`src/rtl/vga_axil_if.sv`:
```
// vga_axil_if: AXI-Lite channel bundle between the system initiator and the
// VGA register file. clk/rst are not part of the bundle.
//
// Handshake rule for every channel (AR, R, AW, W, B): a transfer happens on a
// rising clk edge where valid and ready are both high. The source holds its
// payload stable while valid is high and ready is low.
interface vga_axil_if #(
  parameter int ADDR_W = 32,
  parameter int DATA_W = 32
);
  logic [ADDR_W-1:0]   araddr;
  logic                arvalid;
  logic                arready;
  logic [DATA_W-1:0]   rdata;
  logic [1:0]          rresp;
  logic                rvalid;
  logic                rready;
  logic [ADDR_W-1:0]   awaddr;
  logic                awvalid;
  logic                awready;
  logic [DATA_W-1:0]   wdata;
  logic [DATA_W/8-1:0] wstrb;
  logic                wvalid;
  logic                wready;
  logic [1:0]          bresp;
  logic                bvalid;
  logic                bready;

  modport slave (
    input  araddr, arvalid, rready, awaddr, awvalid, wdata, wstrb, wvalid, bready,
    output arready, rdata, rresp, rvalid, awready, wready, bresp, bvalid
  );

  modport master (
    output araddr, arvalid, rready, awaddr, awvalid, wdata, wstrb, wvalid, bready,
    input  arready, rdata, rresp, rvalid, awready, wready, bresp, bvalid
  );
endinterface

```
`src/rtl/vga_axil_regs.sv`:
```
// vga_axil_regs: AXI-Lite register file for the VGA controller.
//   0x00 CTRL rw [1:0], 0x04 BG_COLOR rw [11:0], 0x08 FG_COLOR rw [11:0],
//   0x0C STATUS ro [15:0] (frame_cnt_i), 0x10 SCRATCH rw [31:0].
// Independent read and write FSMs, one outstanding transaction each.
// Optional build macro VGA_AXIL_STRB_EN: when defined, wstrb masks bytes of a
// write; when undefined every accepted write replaces the full word.
// dbg_w_state_o / dbg_r_state_o expose the FSM states (1 = response pending).
module vga_axil_regs #(
  parameter int          ADDR_W = 32,
  parameter int          DATA_W = 32,
  parameter logic [11:0] BG_RST = 12'h000,
  parameter logic [11:0] FG_RST = 12'hFFF
) (
  input  logic        clk,
  input  logic        rst,
  vga_axil_if.slave   bus,
  output logic        vga_en_o,
  output logic        vga_pattern_o,
  output logic [11:0] vga_bg_o,
  output logic [11:0] vga_fg_o,
  input  logic [15:0] frame_cnt_i,
  output logic        dbg_w_state_o,
  output logic        dbg_r_state_o
);
  localparam logic [1:0] RESP_OKAY   = 2'b00;
  localparam logic [1:0] RESP_SLVERR = 2'b10;
  localparam int         STRB_W      = DATA_W / 8;
  localparam logic [ADDR_W-1:0] MAP_END = ADDR_W'(32'h14);

  typedef enum logic {W_IDLE = 1'b0, W_RESP = 1'b1} w_state_e;
  typedef enum logic {R_IDLE = 1'b0, R_RESP = 1'b1} r_state_e;

  w_state_e          w_state_q, w_state_d;
  r_state_e          r_state_q, r_state_d;
  logic [1:0]        ctrl_q, ctrl_d;
  logic [11:0]       bg_q, bg_d;
  logic [11:0]       fg_q, fg_d;
  logic [DATA_W-1:0] scratch_q, scratch_d;
  logic [DATA_W-1:0] rdata_q, rdata_d;
  logic [1:0]        rresp_q, rresp_d;
  logic [1:0]        bresp_q, bresp_d;

  logic [2:0]        wr_idx, rd_idx;
  logic              wr_in_map, wr_legal, rd_in_map;
  logic [DATA_W-1:0] wr_old, wr_mask, wr_new, rd_value;
  logic [1:0]        rd_resp;

  // Address decode, byte merge of the write target and read-side mux.
  always_comb begin
    wr_idx    = bus.awaddr[4:2];
    wr_in_map = bus.awaddr < MAP_END;
    wr_legal  = wr_in_map && (wr_idx != 3'd3);
    case (wr_idx)
      3'd0:    wr_old = DATA_W'(ctrl_q);
      3'd1:    wr_old = DATA_W'(bg_q);
      3'd2:    wr_old = DATA_W'(fg_q);
      3'd4:    wr_old = scratch_q;
      default: wr_old = '0;
    endcase
    wr_mask = '0;
`ifdef VGA_AXIL_STRB_EN
    for (int b = 0; b < STRB_W; b++) begin
      wr_mask[8*b +: 8] = {8{bus.wstrb[b]}};
    end
`else
    wr_mask = '1;
`endif
    wr_new = (wr_old & ~wr_mask) | (bus.wdata & wr_mask);

    rd_idx    = bus.araddr[4:2];
    rd_in_map = bus.araddr < MAP_END;
    rd_resp   = rd_in_map ? RESP_OKAY : RESP_SLVERR;
    rd_value  = '0;
    if (rd_in_map) begin
      case (rd_idx)
        3'd0:    rd_value = DATA_W'(ctrl_q);
        3'd1:    rd_value = DATA_W'(bg_q);
        3'd2:    rd_value = DATA_W'(fg_q);
        3'd3:    rd_value = DATA_W'(frame_cnt_i);
        3'd4:    rd_value = scratch_q;
        default: rd_value = '0;
      endcase
    end
  end

  // Write FSM: accept AW and W together in one cycle, then hold B until bready.
  always_comb begin
    w_state_d   = w_state_q;
    bresp_d     = bresp_q;
    ctrl_d      = ctrl_q;
    bg_d        = bg_q;
    fg_d        = fg_q;
    scratch_d   = scratch_q;
    bus.awready = 1'b0;
    bus.wready  = 1'b0;
    bus.bvalid  = 1'b0;
    case (w_state_q)
      W_IDLE: begin
        if (bus.awvalid && bus.wvalid && !rst) begin
          bus.awready = 1'b1;
          bus.wready  = 1'b1;
          w_state_d   = W_RESP;
          bresp_d     = wr_legal ? RESP_OKAY : RESP_SLVERR;
          if (wr_legal) begin
            case (wr_idx)
              3'd0:    ctrl_d    = wr_new[1:0];
              3'd1:    bg_d      = wr_new[11:0];
              3'd2:    fg_d      = wr_new[11:0];
              3'd4:    scratch_d = wr_new;
              default: ;
            endcase
          end
        end
      end
      W_RESP: begin
        bus.bvalid = 1'b1;
        if (bus.bready) w_state_d = W_IDLE;
      end
      default: w_state_d = W_IDLE;
    endcase
  end

  // Read FSM: capture data/response on AR accept, then hold R until rready.
  always_comb begin
    r_state_d   = r_state_q;
    rdata_d     = rdata_q;
    rresp_d     = rresp_q;
    bus.arready = 1'b0;
    bus.rvalid  = 1'b0;
    case (r_state_q)
      R_IDLE: begin
        if (bus.arvalid && !rst) begin
          bus.arready = 1'b1;
          rdata_d     = rd_value;
          rresp_d     = rd_resp;
          r_state_d   = R_RESP;
        end
      end
      R_RESP: begin
        bus.rvalid = 1'b1;
        if (bus.rready) r_state_d = R_IDLE;
      end
      default: r_state_d = R_IDLE;
    endcase
  end

  // State and register file flops with synchronous reset.
  always_ff @(posedge clk) begin
    if (rst) begin
      w_state_q <= W_IDLE;
      r_state_q <= R_IDLE;
      ctrl_q    <= '0;
      bg_q      <= BG_RST;
      fg_q      <= FG_RST;
      scratch_q <= '0;
      rdata_q   <= '0;
      rresp_q   <= RESP_OKAY;
      bresp_q   <= RESP_OKAY;
    end else begin
      w_state_q <= w_state_d;
      r_state_q <= r_state_d;
      ctrl_q    <= ctrl_d;
      bg_q      <= bg_d;
      fg_q      <= fg_d;
      scratch_q <= scratch_d;
      rdata_q   <= rdata_d;
      rresp_q   <= rresp_d;
      bresp_q   <= bresp_d;
    end
  end

  assign bus.rdata     = rdata_q;
  assign bus.rresp     = rresp_q;
  assign bus.bresp     = bresp_q;
  assign vga_en_o      = ctrl_q[0];
  assign vga_pattern_o = ctrl_q[1];
  assign vga_bg_o      = bg_q;
  assign vga_fg_o      = fg_q;
  assign dbg_w_state_o = w_state_q;
  assign dbg_r_state_o = r_state_q;
endmodule
```
`src/flat_wrapper.sv`:
```
// flat-port wrapper written by rule: the top's interface ports become plain ports
module vga_axil_regs_flat 
#(
  parameter int          ADDR_W = 32,
  parameter int          DATA_W = 32,
  parameter logic [11:0] BG_RST = 12'h000,
  parameter logic [11:0] FG_RST = 12'hFFF
)
  (clk, rst, vga_en_o, vga_pattern_o, vga_bg_o, vga_fg_o, frame_cnt_i, dbg_w_state_o, dbg_r_state_o, bus_araddr, bus_arvalid, bus_rready, bus_awaddr, bus_awvalid, bus_wdata, bus_wstrb, bus_wvalid, bus_bready, bus_arready, bus_rdata, bus_rresp, bus_rvalid, bus_awready, bus_wready, bus_bresp, bus_bvalid);
  vga_axil_if #(.ADDR_W(ADDR_W), .DATA_W(DATA_W)) bus_i ();
  input  logic clk;
  input  logic rst;
  output logic vga_en_o;
  output logic vga_pattern_o;
  output logic [11:0] vga_bg_o;
  output logic [11:0] vga_fg_o;
  input  logic [15:0] frame_cnt_i;
  output logic dbg_w_state_o;
  output logic dbg_r_state_o;
  input wire logic [$bits(bus_i.araddr)-1:0] bus_araddr;
  input wire logic [$bits(bus_i.arvalid)-1:0] bus_arvalid;
  input wire logic [$bits(bus_i.rready)-1:0] bus_rready;
  input wire logic [$bits(bus_i.awaddr)-1:0] bus_awaddr;
  input wire logic [$bits(bus_i.awvalid)-1:0] bus_awvalid;
  input wire logic [$bits(bus_i.wdata)-1:0] bus_wdata;
  input wire logic [$bits(bus_i.wstrb)-1:0] bus_wstrb;
  input wire logic [$bits(bus_i.wvalid)-1:0] bus_wvalid;
  input wire logic [$bits(bus_i.bready)-1:0] bus_bready;
  output wire logic [$bits(bus_i.arready)-1:0] bus_arready;
  output wire logic [$bits(bus_i.rdata)-1:0] bus_rdata;
  output wire logic [$bits(bus_i.rresp)-1:0] bus_rresp;
  output wire logic [$bits(bus_i.rvalid)-1:0] bus_rvalid;
  output wire logic [$bits(bus_i.awready)-1:0] bus_awready;
  output wire logic [$bits(bus_i.wready)-1:0] bus_wready;
  output wire logic [$bits(bus_i.bresp)-1:0] bus_bresp;
  output wire logic [$bits(bus_i.bvalid)-1:0] bus_bvalid;
  assign bus_i.araddr = bus_araddr;
  assign bus_i.arvalid = bus_arvalid;
  assign bus_i.rready = bus_rready;
  assign bus_i.awaddr = bus_awaddr;
  assign bus_i.awvalid = bus_awvalid;
  assign bus_i.wdata = bus_wdata;
  assign bus_i.wstrb = bus_wstrb;
  assign bus_i.wvalid = bus_wvalid;
  assign bus_i.bready = bus_bready;
  assign bus_arready = bus_i.arready;
  assign bus_rdata = bus_i.rdata;
  assign bus_rresp = bus_i.rresp;
  assign bus_rvalid = bus_i.rvalid;
  assign bus_awready = bus_i.awready;
  assign bus_wready = bus_i.wready;
  assign bus_bresp = bus_i.bresp;
  assign bus_bvalid = bus_i.bvalid;
  vga_axil_regs #(.ADDR_W(ADDR_W), .DATA_W(DATA_W), .BG_RST(BG_RST), .FG_RST(FG_RST)) u_core (.clk(clk), .rst(rst), .bus(bus_i), .vga_en_o(vga_en_o), .vga_pattern_o(vga_pattern_o), .vga_bg_o(vga_bg_o), .vga_fg_o(vga_fg_o), .frame_cnt_i(frame_cnt_i), .dbg_w_state_o(dbg_w_state_o), .dbg_r_state_o(dbg_r_state_o));
endmodule
```
`config.mk`:
```
export PLATFORM = asap7
export DESIGN_NAME = vga_axil_regs_flat
export DESIGN_NICKNAME = d
export VERILOG_FILES = /design/src/rtl/vga_axil_if.sv /design/src/rtl/vga_axil_regs.sv /design/src/flat_wrapper.sv
export SDC_FILE = /design/constraint.sdc
export NUM_CORES = 1
export LEC_CHECK = 0
export ABC_AREA = 0
export CORE_MARGIN = 3
export CORE_UTILIZATION = 60
export CORNER = WC
export CTS_CLUSTER_SIZE = 28
export DETAILED_ROUTE_END_ITERATION = 10
export DONT_BUFFER_PORTS = 1
export PLACE_DENSITY_LB_ADDON = 0.15
export REMOVE_ABC_BUFFERS = 1
export SYNTH_ARGS = -nofsm -noshare
export SYNTH_HDL_FRONTEND = slang
export SYNTH_SLANG_ARGS = --single-unit
```
`constraint.sdc`:
```
# times in ps, capacitances in fF
create_clock -name clk -period 1240 [get_ports clk]
set_clock_uncertainty 20 [all_clocks]
set_input_delay 248 -clock clk [delete_from_list [all_inputs] [get_ports clk]]
set_output_delay 248 -clock clk [all_outputs]
set_load 1 [all_outputs]
```
==> impl_results.md, run 1 <==
* Yosys Warn Count at 1
* Largest net degree at the start of global routing at 60
* # resized after CTS at 0
* RSZ-0062 raised after global routing: no
* CTS clk-pin slew, worst paths at around 66 ps
* Post-synthesis compound-gate area fraction at 0.268
* Gp weighted congestion at 0.539
* TritonCTS buffer count at 9
* H-tree depth at 3
* Placed instance count at 571
* Final period util at 0.577
* Nets at ~630
* Drt pass-1 iters at 4
* Critical path launch point type: primary input
* Cells after Synth at 534
* M2 WL at 513 microns
* Maximum fanout along the worst path at 17
* Worst Path Required at 1296 ps
* Post-CTS setup buffers at 0
* Yosys reg bits at 94
* Die span in x at ~16 microns
* Worst reg2reg path depth at 6
* CP arrival at 772 ps
* Adder-cell area share of the yosys netlist at 0.00199
* First-pass GRT wire length at 2.47 mm
* CTS max path bufs at 2
* Sink Count at 94
* Die Y at 16.5 microns
* Outcome: completed
* Pwr/cell area at 1900 mW/mm^2
* M4 wire length at between 300 and 400 microns
* I/O pins at 192
* Initial Util at 0.634
* Critical path capture point type: flip-flop
* # diodes at 0
* Slew Limit Fails at 0
* Yosys cell types at 25
* Leakage power at 826 nW
* Remaining global-route overflow at 0
* Post-DR wirelength/cell at 2.94 microns
* Maximum vdd drop at 1.47 mV
* Die area at 272 sq um
* Share of cells above drive strength 1 at 0.246
* Least-Margin Pin Slew at 266 ps
* Hold Path Depth at 1
* Post-route insts no fill at slightly below 600
* Final hold violation count at 0
* Commonest non-fill, non-tap cell in the layout: INVx1
* Main combinational cell family by area after synthesis: compound AO/OA/AOI/OAI gates
* Worst path max stage delay at 129 ps
* ANT nets after route at 0
* Setup tns final at 0 ps
* Most frequent cells in the layout: 108 x INVx1, 94 x DFFHQNx1, 41 x AO21x1, 37 x OA211x2, 36 x OR2x2
* Initial drt markers at 99
* Worst path depth at 6
* Dpl hpwl at 1.35 mm
* DR WL M3 at 662 microns
* Port Buffer Count at 0
* Hold Crit Class: flip-flop to flip-flop
* P&R area growth vs syn at 2.48%
* Fillcell total at 578
* Vias at between 4000 and 5000
* Max Clk Rate at 1.40 GHz
* Most common cell on crit path: OR5x1
* CP Cell Sequence: OR4x1 -> OR5x1 -> OR5x1 -> NOR2x1 -> BUFx2 -> AO21x1
* Post-synthesis xor/xnor area fraction at 0
* Register area share after synthesis at 0.416
* Worst path slowest cell: BUFx2
* Maxcap violations at 0
* Most used flip-flop cell after synthesis: DFFHQNx1
* Synthesized area at around 66 sq um
* Max-Slew Margin vs Limit at 0.168
* Bufs and invs on worst path at 1
* Final WL at 1.72 mm
* DRC at 0
* Core region area at 104 sq um
* CP delay by family, top: simple AND/OR/NAND/NOR gates
* Worst Slack Setup Final at 524 ps
* Crit path time final at 716 ps
* Async SR Flop Fraction at 0
* Simple-Gate Fraction of Synth Area at 0.192
* Place WS at 423 ps
* Avg Cell Area, Syn at 0.124 sq um
* Vias in the first global route at around 4300
* CTS tree: done
* # setup viols final at 0
* Final core occ at 0.649
* Number of hold buffers added after CTS at 0
* CP Class: primary input to flip-flop
* CTS root buffer: BUFx2
* GR Util All Layers at 0.0742
* Skew-Pair Late Insertion Delay at 105 ps
* Vias/cell at 7.75
* FP Rows at 37
worst reg2reg max path, stage by stage, from the launching register on:
cell,delay (ps)
DFFHQNx1,106
NAND2x1,20
OR5x1,79
OR5x1,85
NOR2x1,103
BUFx2,134
AO21x1,53
cell usage after synthesis, drive strengths merged, types with 2 or more instances:
library cell | count | share of area
OA211 | 37 | 0.065
NOR2 | 7 | 0.0093
OR2 | 36 | 0.048
AND3 | 4 | 0.0053
INV | 108 | 0.072
AND4 | 2 | 0.0031
NAND2 | 27 | 0.036
OR5 | 9 | 0.016
OA21 | 3 | 0.0046
AO21 | 42 | 0.056
OAI21 | 20 | 0.035
OR4 | 28 | 0.043
OAI22 | 32 | 0.071
OA222 | 2 | 0.0053
OA22 | 10 | 0.022
AOI22 | 4 | 0.0088
OR3 | 8 | 0.011
AND2 | 14 | 0.019
DFFHQN | 94 | 0.42
BUF | 44 | 0.050
final cells by class:
class | instances | area [sq um] | area share
timing repair buffer | 6 | 0.437 | 0.00647
multi-input combinational | 287 | 30.5 | 0.451
sequential | 94 | 27.4 | 0.406
clock inverter | 1 | 0.102 | 0.00151
tie | 2 | 0.0875 | 0.00129
clock buffer | 15 | 2.17 | 0.0321
tap | 74 | 2.16 | 0.0319
inverter | 108 | 4.72 | 0.0699
path summary, 6_finish.rpt:
path / startpoint / endpoint / slack, ps
setup / recovery: bus_awaddr[18] / u_core.scratch_q[1] / 524
hold / removal: u_core.bus.rdata[11] / u_core.bus.rdata[11] / 55
setup reg to reg: u_core.dbg_w_state_o / u_core.scratch_q[1] / 614
hold reg to reg: u_core.bus.rdata[11] / u_core.bus.rdata[11] / 55
routing by layer:
| metal | track usage | part of all wire |
|---|---|---|
| M2 | 0.127 | 0.30 |
| M3 | 0.119 | 0.38 |
| M4 | 0.0861 | 0.23 |
| M5 | 0.0405 | 0.088 |
| M6 | 0 | 0 |
| M7 | 0 | 0 |
power breakdown:
| part | switching [mW] | internal (mW) | total, mW |
|---|---|---|---|
| Clock | 0.0235 | 0.0264 | 0.0499 |
| Sequential | 0.000164 | 0.0704 | 0.0708 |
| Combinational | 0.00418 | 0.00263 | 0.00735 |
state kept, by name, summed over array words and instances (netlist names):
register and cells:
u_core.bus.bresp 1, u_core.bus.rdata 32, u_core.bus.rresp 1, u_core.ctrl_q 2, u_core.dbg_r_state_o 1, u_core.dbg_w_state_o 1
u_core.scratch_q 32, u_core.vga_bg_o 12, u_core.vga_fg_o 12
through the flow:
| stage | cell area, sq um | hold slack [ps] | power (mW) |
|---|---|---|---|
| after floorplan | 62.7 | 54.4 | 0.0801 |
| after global placement | 65.3 | 56.3 | 0.0811 |
| after detailed placement | 65.3 | 56.9 | 0.0812 |
| after CTS | 67.6 | 55.2 | 0.128 |
| after global routing | 67.6 | 56.7 | 0.131 |
| final | 67.6 | 54.5 | 0.128 |
kinds of logic (layout without fill, tap and decap cells):
kind of cell	after synthesis	count (layout)
DFF	94	94
and+or+nand+nor	136	136
AOI/OAI and AO/OA	150	150
buffers and inverters	152	130
other	1	2
adders and majority gates	1	1
(Power assumes the default switching activity.)
==> run 2, diff against run 1 <==
- clock period: 1240 -> 675 ps (I/O delays scaled with it)
==> run 2 against run 1 <==
Against the previous run:
- clock power up 18%
- register-to-register slack lost 480 ps
- combinational power increased by 86%
- utilization shrank 0.17 points
- largest cell class unchanged
- final cell count grew 1.4%
- sequential power up 84%
==> impl_results.md, run 2 (synthesis results as in run 1) <==
* Die Y at 16.5 microns (unchanged)
* R2r endpoint: u_core.scratch_q[21]
* First-pass GRT wire length at 2.48 mm (+0.53%)
* Setup tns final at 0 ps (unchanged)
* Final core occ at 0.648 (-0.00168)
* I/O pins at 192 (unchanged)
* Die span in x at 16.5 microns (unchanged)
* FP Rows at 37 (unchanged)
* RSZ-0062 raised after global routing: no
* Hold Path Depth at 2 (+1)
* Leakage power at 825 nW (-0.20%)
* # resized after CTS at 0 (unchanged)
* Vias in the first global route at 4318 (+0.21%)
* Pint at 154 uW (+54%)
* Sink Count at 94 (unchanged)
* Setup crit start: u_core.dbg_w_state_o
* Critical path capture point type: flip-flop
* Maximum vdd drop at 1.29 mV (-12%)
* TritonCTS buffer count at 9 (unchanged)
* R2r setup slk at 133 ps (-481 ps)
* Most frequent cells in the layout: 108 x INVx1, 94 x DFFHQNx1, 41 x AO21x1, 37 x OA211x2, 36 x OR2x2
* Outcome: completed
* H-tree depth at 3 (unchanged)
* Final WL at 1.73 mm (+0.17%)
* Register share of total power at 0.642 (+0.089)
* Reg area at 27.4 sq um (unchanged)
* Initial drt markers at 143 (+44%)
* Number of hold buffers added after CTS at 1 (+1)
* Cell Area, Placed at 65.8 sq um (+0.78%)
* Drt pass-1 iters at 3 (-1)
* Worst Slack Setup Final at 133 ps (-392 ps)
* Worst reg2reg path depth at 6 (unchanged)
* Max-Slew Margin vs Limit at 0.160 (-0.00835)
* Hold Crit Class: primary input to flip-flop
* Final hold violation count at 0 (unchanged)
* Largest net degree at the start of global routing at 60 (unchanged)
* Worst hold margin at 13.7 ps (-40.8 ps)
* Worst Path Required at 733 ps (-563 ps)
* CP arrival at 600 ps (-171 ps)
* P&R area growth vs syn at 2.21%
* Commonest non-fill, non-tap cell in the layout: INVx1
* CTS max path bufs at 2 (unchanged)
* Critical R2R Launch: u_core.dbg_w_state_o
* Nets at 641 (+1.6%)
* CTS tree: done
* Crit path time final at 542 ps
* Maxcap violations at 0 (unchanged)
* Worst path slowest cell: OR5x1
* # setup viols final at 0 (unchanged)
* Share of power burned in the clock network at 0.291 (-0.099)
* Port Buffer Count at 0 (unchanged)
* Sw Ratio at 0.236 (+0.0192)
* HP Start: rst
* Area of the multi-input gates at 30.5 sq um (unchanged)
* Most common cell on crit path: OR5x1
* Place WS at 48.5 ps (-374 ps)
* Worst path max stage delay at 142 ps (+13 ps)
* Maximum fanout along the worst path at 14 (-3)
* Final period util at 0.804
* Total power draw at 202 uW (+58%)
* Final Cell Area at 67.4 sq um (-0.26%)
* Gp weighted congestion at 0.540 (+0.22%)
* Max Clk Rate at 1.84 GHz
* Remaining global-route overflow at 0 (unchanged)
* CTS root buffer: BUFx2
* Post-DR wirelength/cell at 2.90 microns (-1.2%)
* Post-route insts no fill at 595 (+1.4%)
* Initial Util at 0.634 (unchanged)
* Vias/cell at 7.77 (+0.28%)
* CP Class: flip-flop to flip-flop
* Placed instance count at 575 (+0.70%)
* Post-CTS setup buffers at 0 (unchanged)
* Pwr/cell area at 3000 mW/mm^2 (+58%)
* Vias at 4626 (+1.6%)
* DRC at 0 (unchanged)
* Die area at 272 sq um (unchanged)
* CTS clk-pin slew, worst paths at 66 ps (about the same)
* Fillcell total at 570 (-1.4%)
* GR Util All Layers at 0.0746 (+0.000443)
* Bufs and invs on worst path at 1 (unchanged)
* Switching power at 47.8 uW (+72%)
* Dpl hpwl at 1.36 mm (+1.1%)
* Hold Path Sink: u_core.scratch_q[24]
* Part of the power in combinational logic at 0.068 (+0.011)
* Least-Margin Pin Slew at 269 ps (+2.67 ps)
* Critical path launch point type: flip-flop
* Slew Limit Fails at 0 (unchanged)
* Core region area at 104 sq um (unchanged)
* # diodes at 0 (unchanged)
* CP delay by family, top: simple AND/OR/NAND/NOR gates
* CP Cell Sequence: NAND2x1 -> OR5x1 -> OR5x1 -> BUFx2 -> OR4x1 -> OAI21x1
* Share of cells above drive strength 1 at 0.257 (+0.0116)
* ANT nets after route at 0 (unchanged)
* Skew-Pair Late Insertion Delay at 103 ps (-2 ps)
==> run 2: worst max path at each step <==
stage	endpoint	slack, ps	cells past startpoint
4_1_cts	u_core.scratch_q[21]	135	6
5_1_grt	u_core.scratch_q[16]	116	6
3_3_place_gp	u_core.scratch_q[16]	50	6
2_1_floorplan	u_core.scratch_q[6]	-193	5
3_5_place_dp	u_core.scratch_q[16]	48	6
6_report	u_core.scratch_q[21]	133	6
==> run 2: layer usage <==
metal	track usage	routed length (microns)
M3	0.121	669
M6	0	0
M5	0.0400	152
M7	0	0
M2	0.124	493
M4	0.0905	412
==> run 2: cell type report <==
class,count,area share
Timing Repair Buffer,16,0.0205
Inverter,108,0.0701
Clock inverter,1,0.00108
Tap cell,74,0.0320
Tie cell,2,0.00130
Sequential cell,94,0.407
Multi-Input combinational cell,287,0.452
Clock buffer,13,0.0160
==> run 2: power groups by stage <==
stage | clock network, mW | registers (mW) | logic (mW)
2_1_floorplan | 0 | 0.135 | 0.0112
3_3_place_gp | 0 | 0.135 | 0.0130
3_5_place_dp | 0 | 0.135 | 0.0131
4_1_cts | 0.0590 | 0.130 | 0.0132
5_1_grt | 0.0629 | 0.130 | 0.0145
6_report | 0.0588 | 0.130 | 0.0137
